==> config.mk <==
export PLATFORM = asap7
export DESIGN_NAME = score_arbiter_flat
export DESIGN_NICKNAME = d
export VERILOG_FILES = /design/src/rtl/score_arbiter_if.sv /design/src/rtl/score_arbiter.sv /design/src/flat_wrapper.sv
export SDC_FILE = /design/constraint.sdc
export NUM_CORES = 1
export LEC_CHECK = 0
export ABC_AREA = 0
export BUFFER_PORTS_ARGS = -buffer_cell BUFx2_ASAP7_75t_R
export CORE_ASPECT_RATIO = 1.5
export CORE_UTILIZATION = 36
export CORNER = WC
export CTS_CLUSTER_SIZE = 16
export DETAILED_ROUTE_END_ITERATION = 10
export SETUP_SLACK_MARGIN = 40.0
export SYNTH_ARGS = -nofsm -noshare
export SYNTH_HDL_FRONTEND = slang
export SYNTH_SLANG_ARGS = --single-unit
==> constraint.sdc <==
# times in ps, capacitances in fF
create_clock -name clk_1khz -period 1160 [get_ports clk_1khz]
set_clock_uncertainty 5 [all_clocks]
set_input_delay 174 -clock clk_1khz [delete_from_list [all_inputs] [get_ports clk_1khz]]
set_output_delay 174 -clock clk_1khz [all_outputs]
set_load 0.5 [all_outputs]
==> src/rtl/score_arbiter_if.sv <==
// Player-pulse and score-display bundle between the pushbutton front end,
// the score arbiter and the 7-segment driver.
interface score_arbiter_if;
  logic       up_a_i;
  logic       down_a_i;
  logic       up_b_i;
  logic       down_b_i;
  logic       clear_i;
  logic [6:0] score_a_o;
  logic [6:0] score_b_o;
  logic [7:0] bcd_a_o;
  logic [7:0] bcd_b_o;
  logic [1:0] winner_o;
  logic       flash_o;
  logic       busy_o;

  modport master (
    output up_a_i, down_a_i, up_b_i, down_b_i, clear_i,
    input  score_a_o, score_b_o, bcd_a_o, bcd_b_o, winner_o, flash_o, busy_o
  );

  modport slave (
    input  up_a_i, down_a_i, up_b_i, down_b_i, clear_i,
    output score_a_o, score_b_o, bcd_a_o, bcd_b_o, winner_o, flash_o, busy_o
  );
endinterface

==> src/rtl/score_arbiter.sv <==
// Two-player score controller: latches count pulses, round-robin arbitrates one
// saturating update per cycle, tracks PLAY/WIN. Define SCORE_WIN_BY_TWO_EN for win-by-two.
module score_arbiter #(
  parameter int WIN_SCORE    = 21,
  parameter int MAX_SCORE    = 99,
  parameter int FLASH_PERIOD = 500
) (
  input  logic            clk_1khz,
  input  logic            rst_ni,
  score_arbiter_if.slave  bus
);

  typedef enum logic {PLAY, WIN} state_t;

  localparam int CW = $clog2(FLASH_PERIOD + 1);

  state_t          state_q, state_d;
  logic            pa_up_q, pa_dn_q, pb_up_q, pb_dn_q;
  logic            pa_up_d, pa_dn_d, pb_up_d, pb_dn_d;
  logic            ptr_q, ptr_d;
  logic [6:0]      score_a_q, score_a_d, score_b_q, score_b_d;
  logic [7:0]      bcd_a_q, bcd_b_q;
  logic [1:0]      winner_q, winner_d;
  logic            flash_q, flash_d;
  logic [CW-1:0]   flash_cnt_q, flash_cnt_d;
  logic            req_a, req_b, grant_a, grant_b, win_hit;

  // A grant holding both up and down pending is a cancellation: score unchanged.
  function automatic logic [6:0] apply_update(input logic [6:0] s, input logic up, input logic dn);
    if (up && !dn && s < 7'(MAX_SCORE)) return s + 7'd1;
    if (dn && !up && s != 7'd0) return s - 7'd1;
    return s;
  endfunction

  function automatic logic [7:0] to_bcd(input logic [6:0] s);
    return {4'(s / 7'd10), 4'(s % 7'd10)};
  endfunction

  function automatic logic win_check(input logic [6:0] s, input logic [6:0] opp);
`ifdef SCORE_WIN_BY_TWO_EN
    return (s >= 7'(WIN_SCORE)) && ({1'b0, s} >= ({1'b0, opp} + 8'd2));
`else
    return (s >= 7'(WIN_SCORE)) && (opp == opp);
`endif
  endfunction

  always_comb begin
    state_d     = state_q;
    pa_up_d     = pa_up_q;
    pa_dn_d     = pa_dn_q;
    pb_up_d     = pb_up_q;
    pb_dn_d     = pb_dn_q;
    ptr_d       = ptr_q;
    score_a_d   = score_a_q;
    score_b_d   = score_b_q;
    winner_d    = winner_q;
    flash_d     = flash_q;
    flash_cnt_d = flash_cnt_q;
    win_hit     = 1'b0;
    req_a       = pa_up_q | pa_dn_q;
    req_b       = pb_up_q | pb_dn_q;
    grant_a     = (state_q == PLAY) && req_a && (!req_b || !ptr_q);
    grant_b     = (state_q == PLAY) && req_b && (!req_a || ptr_q);

    if (bus.clear_i) begin
      state_d     = PLAY;
      pa_up_d     = 1'b0;
      pa_dn_d     = 1'b0;
      pb_up_d     = 1'b0;
      pb_dn_d     = 1'b0;
      ptr_d       = 1'b0;
      score_a_d   = '0;
      score_b_d   = '0;
      winner_d    = 2'b00;
      flash_d     = 1'b0;
      flash_cnt_d = '0;
    end else if (state_q == WIN) begin
      pa_up_d = 1'b0;
      pa_dn_d = 1'b0;
      pb_up_d = 1'b0;
      pb_dn_d = 1'b0;
      if (flash_cnt_q == CW'(FLASH_PERIOD - 1)) begin
        flash_cnt_d = '0;
        flash_d     = ~flash_q;
      end else begin
        flash_cnt_d = flash_cnt_q + 1'b1;
      end
    end else begin
      // A new pulse re-sets its bit even when the old request is consumed now.
      pa_up_d = bus.up_a_i   | (pa_up_q & ~grant_a);
      pa_dn_d = bus.down_a_i | (pa_dn_q & ~grant_a);
      pb_up_d = bus.up_b_i   | (pb_up_q & ~grant_b);
      pb_dn_d = bus.down_b_i | (pb_dn_q & ~grant_b);
      if (req_a && req_b) ptr_d = ~ptr_q;
      if (grant_a) score_a_d = apply_update(score_a_q, pa_up_q, pa_dn_q);
      if (grant_b) score_b_d = apply_update(score_b_q, pb_up_q, pb_dn_q);
      if (grant_a && pa_up_q && !pa_dn_q) win_hit = win_check(score_a_d, score_b_q);
      if (grant_b && pb_up_q && !pb_dn_q) win_hit = win_check(score_b_d, score_a_q);
      if (win_hit) begin
        state_d     = WIN;
        winner_d    = grant_a ? 2'b01 : 2'b10;
        flash_d     = 1'b1;
        flash_cnt_d = '0;
        pa_up_d     = 1'b0;
        pa_dn_d     = 1'b0;
        pb_up_d     = 1'b0;
        pb_dn_d     = 1'b0;
      end
    end
  end

  always_ff @(posedge clk_1khz or negedge rst_ni) begin
    if (!rst_ni) begin
      state_q     <= PLAY;
      pa_up_q     <= 1'b0;
      pa_dn_q     <= 1'b0;
      pb_up_q     <= 1'b0;
      pb_dn_q     <= 1'b0;
      ptr_q       <= 1'b0;
      score_a_q   <= '0;
      score_b_q   <= '0;
      bcd_a_q     <= '0;
      bcd_b_q     <= '0;
      winner_q    <= 2'b00;
      flash_q     <= 1'b0;
      flash_cnt_q <= '0;
    end else begin
      state_q     <= state_d;
      pa_up_q     <= pa_up_d;
      pa_dn_q     <= pa_dn_d;
      pb_up_q     <= pb_up_d;
      pb_dn_q     <= pb_dn_d;
      ptr_q       <= ptr_d;
      score_a_q   <= score_a_d;
      score_b_q   <= score_b_d;
      bcd_a_q     <= to_bcd(score_a_d);
      bcd_b_q     <= to_bcd(score_b_d);
      winner_q    <= winner_d;
      flash_q     <= flash_d;
      flash_cnt_q <= flash_cnt_d;
    end
  end

  assign bus.score_a_o = score_a_q;
  assign bus.score_b_o = score_b_q;
  assign bus.bcd_a_o   = bcd_a_q;
  assign bus.bcd_b_o   = bcd_b_q;
  assign bus.winner_o  = winner_q;
  assign bus.flash_o   = flash_q;
  assign bus.busy_o    = pa_up_q | pa_dn_q | pb_up_q | pb_dn_q;

endmodule

==> src/flat_wrapper.sv <==
// flat-port wrapper written by rule: the top's interface ports become plain ports
module score_arbiter_flat 
#(
  parameter int WIN_SCORE    = 21,
  parameter int MAX_SCORE    = 99,
  parameter int FLASH_PERIOD = 500
)
  (clk_1khz, rst_ni, bus_up_a_i, bus_down_a_i, bus_up_b_i, bus_down_b_i, bus_clear_i, bus_score_a_o, bus_score_b_o, bus_bcd_a_o, bus_bcd_b_o, bus_winner_o, bus_flash_o, bus_busy_o);
  score_arbiter_if bus_i ();
  input  logic clk_1khz;
  input  logic rst_ni;
  input wire logic [$bits(bus_i.up_a_i)-1:0] bus_up_a_i;
  input wire logic [$bits(bus_i.down_a_i)-1:0] bus_down_a_i;
  input wire logic [$bits(bus_i.up_b_i)-1:0] bus_up_b_i;
  input wire logic [$bits(bus_i.down_b_i)-1:0] bus_down_b_i;
  input wire logic [$bits(bus_i.clear_i)-1:0] bus_clear_i;
  output wire logic [$bits(bus_i.score_a_o)-1:0] bus_score_a_o;
  output wire logic [$bits(bus_i.score_b_o)-1:0] bus_score_b_o;
  output wire logic [$bits(bus_i.bcd_a_o)-1:0] bus_bcd_a_o;
  output wire logic [$bits(bus_i.bcd_b_o)-1:0] bus_bcd_b_o;
  output wire logic [$bits(bus_i.winner_o)-1:0] bus_winner_o;
  output wire logic [$bits(bus_i.flash_o)-1:0] bus_flash_o;
  output wire logic [$bits(bus_i.busy_o)-1:0] bus_busy_o;
  assign bus_i.up_a_i = bus_up_a_i;
  assign bus_i.down_a_i = bus_down_a_i;
  assign bus_i.up_b_i = bus_up_b_i;
  assign bus_i.down_b_i = bus_down_b_i;
  assign bus_i.clear_i = bus_clear_i;
  assign bus_score_a_o = bus_i.score_a_o;
  assign bus_score_b_o = bus_i.score_b_o;
  assign bus_bcd_a_o = bus_i.bcd_a_o;
  assign bus_bcd_b_o = bus_i.bcd_b_o;
  assign bus_winner_o = bus_i.winner_o;
  assign bus_flash_o = bus_i.flash_o;
  assign bus_busy_o = bus_i.busy_o;
  score_arbiter #(.WIN_SCORE(WIN_SCORE), .MAX_SCORE(MAX_SCORE), .FLASH_PERIOD(FLASH_PERIOD)) u_core (.clk_1khz(clk_1khz), .rst_ni(rst_ni), .bus(bus_i));
endmodule
# Yosys cells after proc, flatten, opt, wreduce, memory -nomap -nowiden
# Cells that the tools add are included.
# Widths: inputs -> output; s select.
word_totals:
  regBits: 48
  in_bits: 7
  out_inout_bits: 34
  elab_cells: 150
classes:
  addsub: 5
  div: 4
  magnitude_cmp: 4
  eq_ne: 3
  muxes: 70
  bitwise: 17
  reduce_logical: 34
op_table:
  columns: ["operator", "count"]
  rows:
  - ["$mux 7", 18]
  - ["$mux 1", 44]
  - ["$mux 9", 4]
  - ["$logic_and 1x1->1", 17]
  - ["$add 7x1->7 const B", 2]
  - ["$div 7x4->7 const B", 2]
  - ["$ge 7x5->1 const B", 2]
  - ["$lt 7x7->1 const B", 2]
  - ["$mod 7x4->7 const B", 2]
  - ["$reduce_bool 7->1", 2]
  - ["$sub 7x1->7 const B", 2]
  - ["$add 9x1->9 const B", 1]
  - ["$eq 9x9->1 const B", 1]
  - ["$mux 2", 4]
  - ["$or 1x1->1", 8]
  - ["$logic_not 1->1", 7]
  - ["$reduce_and 2->1", 3]
  - ["$not 1->1", 5]
  - ["$and 1x1->1", 4]
  - ["$reduce_bool 2->1", 2]
  - ["$ne 3x3->1 const B", 1]
  - ["$reduce_bool 3->1", 1]
  - ["$logic_or 1x1->1", 2]
  - ["$ne 2x2->1 const B", 1]

# Longest topological paths before layout
logic_depth:
  ltp_word: 24
  depth_mapped: 14
  depth_no_buf: 11

# Worst setup path after synthesis
# Ideal clock, no wire load.
synth_timing:
  path_type: "reg2reg"
  from: "reg u_core.score_b_q[1], in the netlist u_core.bus.score_b_o[1]"
  to: "reg u_core.flash_cnt_q[4]"
  setup_ps: 10.6
  arrival_time_ps: 668.1
  required_ps: 1144.4
  setup_slack_ps: 476.3
  path_stages_with_launch: 14
  n_path_buf: 3
  synth_period_minus_slack_ps: 683.7
  cell_sequence: "DFFASRHQNx1 -> BUFx6f -> OR2x2 -> OR4x1 -> OR2x2 -> AO21x2 -> XNOR2x1 -> OA211x2 -> AO21x1 -> AND4x1 -> BUFx6f -> OR3x1 -> OA211x2 -> BUFx6f"
synth_between:
  elab_chain_cells: 17
  word_cells_on_any_way: 27
  cone_classes: "add/sub: 2; order compare: 2; mux: 19; reduce/logical: 4"
synth_rtl:
  columns: ["element", "line", "text"]
  rows:
  - ["from (decl)", "score_arbiter.sv:21", "logic [6:0] score_a_q, score_a_d, score_b_q, score_b_d;"]
  - ["from (signal assigned)", "score_arbiter.sv:135", "score_b_q <= score_b_d;"]
  - ["branches (longest 9 deep; another with $lt 7x7->1)", null, null]
  - ["$mux 7 (*)", "score_arbiter.sv:96", "if (grant_b) score_b_d = apply_update(score_b_q, pb_up_q, pb_dn_q);"]
  - ["$mux 7 (*)", "score_arbiter.sv:77", "end else if (state_q == WIN) begin"]
  - ["$mux 7 (*)", "score_arbiter.sv:65", "if (bus.clear_i) begin"]
  - ["$ge 7x5->1 (*)", "score_arbiter.sv:43", "return (s >= 7'(WIN_SCORE)) && (opp == opp);"]
  - ["$mux 1 (*)", "score_arbiter.sv:98", "if (grant_b && pb_up_q && !pb_dn_q) win_hit = win_check(score_b_d, score_a_q);"]
  - ["$mux 1 (*)", "score_arbiter.sv:77", null]
  - ["$mux 1 (*)", "score_arbiter.sv:65", null]
  - ["$reduce_bool 3->1 (no line) (*)", null, null]
  - ["to (signal assigned)", "score_arbiter.sv:140", "flash_cnt_q <= flash_cnt_d;"]
  - ["to (decl)", "score_arbiter.sv:25", "logic [CW-1:0] flash_cnt_q, flash_cnt_d;"]
# Every way passes the cells marked *. The select of a mux whose other input is x is not followed.
# A chain may end at the register's enable or synchronous reset.

# Final worst setup path
layout_timing:
  from: "reg u_core.pb_dn_q"
  to: "reg u_core.flash_cnt_q[4]"
layout_between:
  elab_chain_cells: 17
  word_cells_on_any_way: 40
  cone_classes: "order compare: 2; mux: 22; bitwise: 1; reduce/logical: 15"
layout_rtl:
  columns: ["element", "line", "text"]
  rows:
  - ["from (decl)", "score_arbiter.sv:18", "logic pa_up_q, pa_dn_q, pb_up_q, pb_dn_q;"]
  - ["from (signal assigned)", "score_arbiter.sv:132", "pb_dn_q <= pb_dn_d;"]
  - ["$logic_and 1x1->1 (2 in a row)", "score_arbiter.sv:31", "if (dn && !up && s != 7'd0) return s - 7'd1;"]
  - ["$mux 1 (2 in a row)", "score_arbiter.sv:31", null]
  - ["$mux 1", "score_arbiter.sv:96", null]
  - ["$mux 1", "score_arbiter.sv:77", null]
  - ["$mux 1", "score_arbiter.sv:65", null]
  - ["$mux 7", "score_arbiter.sv:32", "return s;"]
  - ["$mux 7", "score_arbiter.sv:31", null]
  - ["$mux 7", "score_arbiter.sv:96", null]
  - ["$mux 7", "score_arbiter.sv:77", null]
  - ["$mux 7", "score_arbiter.sv:65", null]
  - ["$ge 7x5->1", "score_arbiter.sv:43", null]
  - ["$mux 1 (*)", "score_arbiter.sv:98", null]
  - ["$mux 1 (*)", "score_arbiter.sv:77", null]
  - ["$mux 1 (*)", "score_arbiter.sv:65", null]
  - ["$reduce_bool 3->1 (no line) (*)", null, null]
# Mark *: on every way between the ends. The rest lies on a longest branch, timed or not. The select of a mux whose other input is x is not followed.

==> results.md <==
- power density over cell area: 2300 nW/um2
- share of flip-flops with an asynchronous set or reset: 100%
- combined area of the multi-input logic cells: 32.1 um2
- Clk network pwr share: 14.1%
- count of cell types in the netlist: 42
- Final Wtd Congestion: 0.590
- endpoints failing setup: 0
- combinational group share of total power: 57.1%
- Setup crit start kind: register
- maximum capacitance violations: 0
- ys flop type: DFFASRHQNx1
- CTS H-tree depth: 2
- flip-flop and latch count after synthesis: 46
- Die H: 17.1 um
- DRT Pass-1 Iters: 4
- root buffer cell: BUFx4
- number of warnings issued by yosys: 1
- hold buffers post-CTS: 0
- result of the run: finished clean
- Worst-Margin Slew: 241 ps
- die outline width: 12.0 um
- final antenna-violating net count: 0
- post-CTS setup buffer count: 0
- share of power burned in registers: 28.7%
- CTS tree: built
- standard cell core area: 148 um2
- cell count after synthesis: 427
- final hold violation count: 0
- global-route wire length before repair: 1840 um
- sink count of the clock tree: 46
- clock-pin slew on the worst setup and hold paths: 42 ps
- power dissipated by switching net loads: 0.0000630 W
- top fanout value on the critical path: 19
- Ant. Diodes: 0
- Max Slew Vio Count: 0
- row count: 55
- area of all sequential standard cells: 17.4 um2
- P_int: 0.0000763 W
- largest buffer count on any clock path: 2
- critical path type: register to register
- number of design-rule violations left by the first detailed-router iteration: 81
- total number of nets in the final design: 502
- average cell area after synthesis: 0.127 um2
- path type of the worst min-delay path: register to register
- leakage power summed over all cells: 700 nW
- pin count of the biggest net entering global routing: 25
- number of clock buffers inserted by TritonCTS: 5
- I/O pins: 41
- worst skew pair latency: 84 ps
- Crit path required time: 1216 ps
- sequential fraction of the synthesis area: 32.0%
- detailed-placement wirelength estimate: 913 um
- Sum Neg Setup Slack: 0 ps
- cts repair resizes: 0
- number of fill cells in the layout: 817
- Final Critical Period: 811 ps
- switching power as a share of total power: 45.0%
- worst ir drop on vdd: 0.789 mV
- top achievable clock speed: 1.23 GHz
- CP Capture Type: register
- relative area change from synthesis to final layout: 12.0%
- number of input and output port buffers inserted: 40
- unrepaired setup endpoints after global routing: false
- worst relative slew slack: 24.7%
- Final Core Density: 41.1%
- portion of the clock cycle consumed by the worst path in the final layout: 69.9%
- detailed-route wire length: 1180 um
- DR vias/cell: 6.85
- overall global routing resource usage: 6.89%
- Avg WL per Cell: 1.94 um
- Arr. time, crit path: 867 ps
- netlist area before placement: 54.4 um2
- fraction of layout cells with a size suffix above 1: 30.6%
- starting utilization of the core area: 36.7%
- overflow left after global routing: 0
- post-route DRC violation count: 0
- Die Area: 205 um2
- Via Count: 4153
- vias in the first global route: 3854
==> metal layers <==
layer,up-vias,GRT usage (%),wire length (um)
M1,1591,-,-
M2,2290,12.8,391
M3,236,16.6,659
M4,36,1.38,79
M5,0,2.31,47
M6,0,0,0
M7,-,0,0
==> path summary, 6_finish.rpt <==
path,slack (ps),cells past startpoint,start,endpoint
worst max-delay path,349,10,u_core.pb_dn_q,u_core.flash_cnt_q[4]
worst min-delay path,93,1,u_core.flash_cnt_q[5],u_core.flash_cnt_q[5]
worst max register to register,349,10,u_core.pb_dn_q,u_core.flash_cnt_q[4]
worst min register to register,93,1,u_core.flash_cnt_q[5],u_core.flash_cnt_q[5]
max in group asynchronous,874,2,rst_ni,u_core.bus.score_a_o[3]
min in group asynchronous,107,1,rst_ni,u_core.bus.score_a_o[4]
==> power by group through the flow <==
stage          Clock (W)  Sequential [W]  Combinational, W
2_1_floorplan          0       0.0000355         0.0000754
3_3_place_gp           0       0.0000409         0.0000794
3_5_place_dp           0       0.0000410         0.0000795
4_1_cts        0.0000203       0.0000402         0.0000799
5_1_grt        0.0000212       0.0000408         0.0000839
6_report       0.0000198       0.0000402         0.0000800
==> registers in the layout, indices dropped and copies added (netlist names), 2 cells and up <==
register	count
u_core.bus.bcd_a_o	7
u_core.bus.bcd_b_o	7
u_core.bus.score_a_o	7
u_core.bus.score_b_o	7
u_core.bus.winner_o	2
u_core.flash_cnt_q	9
==> per-stage QoR <==
step / std cells / area (um2) / setup slack [ps] / power [W] / hold slack [ps]
final: 606 / 61.0 / 349 / 0.000140 / 93.2
after CTS: 606 / 61.0 / 358 / 0.000140 / 91.0
after floorplan: 472 / 56.4 / 476 / 0.000111 / 82.9
after detailed placement: 598 / 60.3 / 360 / 0.000120 / 91.4
after global routing: 606 / 61.0 / 331 / 0.000146 / 95.5
after global placement: 598 / 60.3 / 365 / 0.000120 / 90.5
==> critical path, cell delays in order (launching register included) <==
cell         delay (ps)
DFFASRHQNx1         149
AO21x2               61
AND4x2               76
AND3x1               60
OR2x2                42
XNOR2x2              52
AO32x1               49
AOI21x1              33
AND4x1              148
OR3x1                63
OA211x2              42
==> kinds of logic (layout without fill, tap and decap cells) <==
logic type	Yosys count	in the layout	share of synthesized area, %
AOI/OAI and AO/OA	125	125	26.2
xor gates and xnor gates	18	18	5.36
adders and majority gates	1	1	0.241
buffers and inverters	80	104	8.92
DFF	46	46	32.0
other	1	46	0.0803
and+or+nand+nor	156	156	27.2
==> cell type report <==
class | count | area share (%)
Inverter | 54 | 3.99
Clock buffer | 7 | 1.08
Tap cell | 110 | 5.26
Clock inverter | 1 | 0.120
Timing Repair Buffer | 42 | 5.02
Multi-Input combinational cell | 300 | 52.6
Tie cell | 46 | 3.30
Sequential cell | 46 | 28.6
==> cells in the mapped netlist (all sizes together), types with 2 or more instances <==
library cell,instances,share of area (%)
AO21,38,6.2
OA211,11,2.4
OR4,12,2.2
OR5,7,1.5
BUF,26,4.4
OA21,15,2.8
XNOR2,17,5.1
NAND2,20,3.2
OAI21,14,3.0
AND2,34,5.5
INV,54,4.5
AND5,3,0.64
AO22,6,1.4
AO32,5,1.1
DFFASRHQN,46,32
NAND3,4,1.2
AOI21,14,3.0
NOR2,10,1.6
AO221,8,2.1
AND3,19,3.1
NOR3,3,0.88
AND4,10,1.9
AOI211,3,0.96
OR3,20,3.2
OAI22,2,0.54
AOI22,5,1.3
OR2,14,2.2
==> cells in the final DEF (no fill, tap or decap), types with 15 or more instances in the layout <==
master,n
DFFASRHQNx1,46
XNOR2x2,15
AND3x1,19
OR3x1,20
TIEHIx1,46
INVx1,50
BUFx2,44
NAND2x1,20
OA21x2,15
AO21x1,36
AND2x2,34
Note: power is estimated with default switching activity, not from simulation.
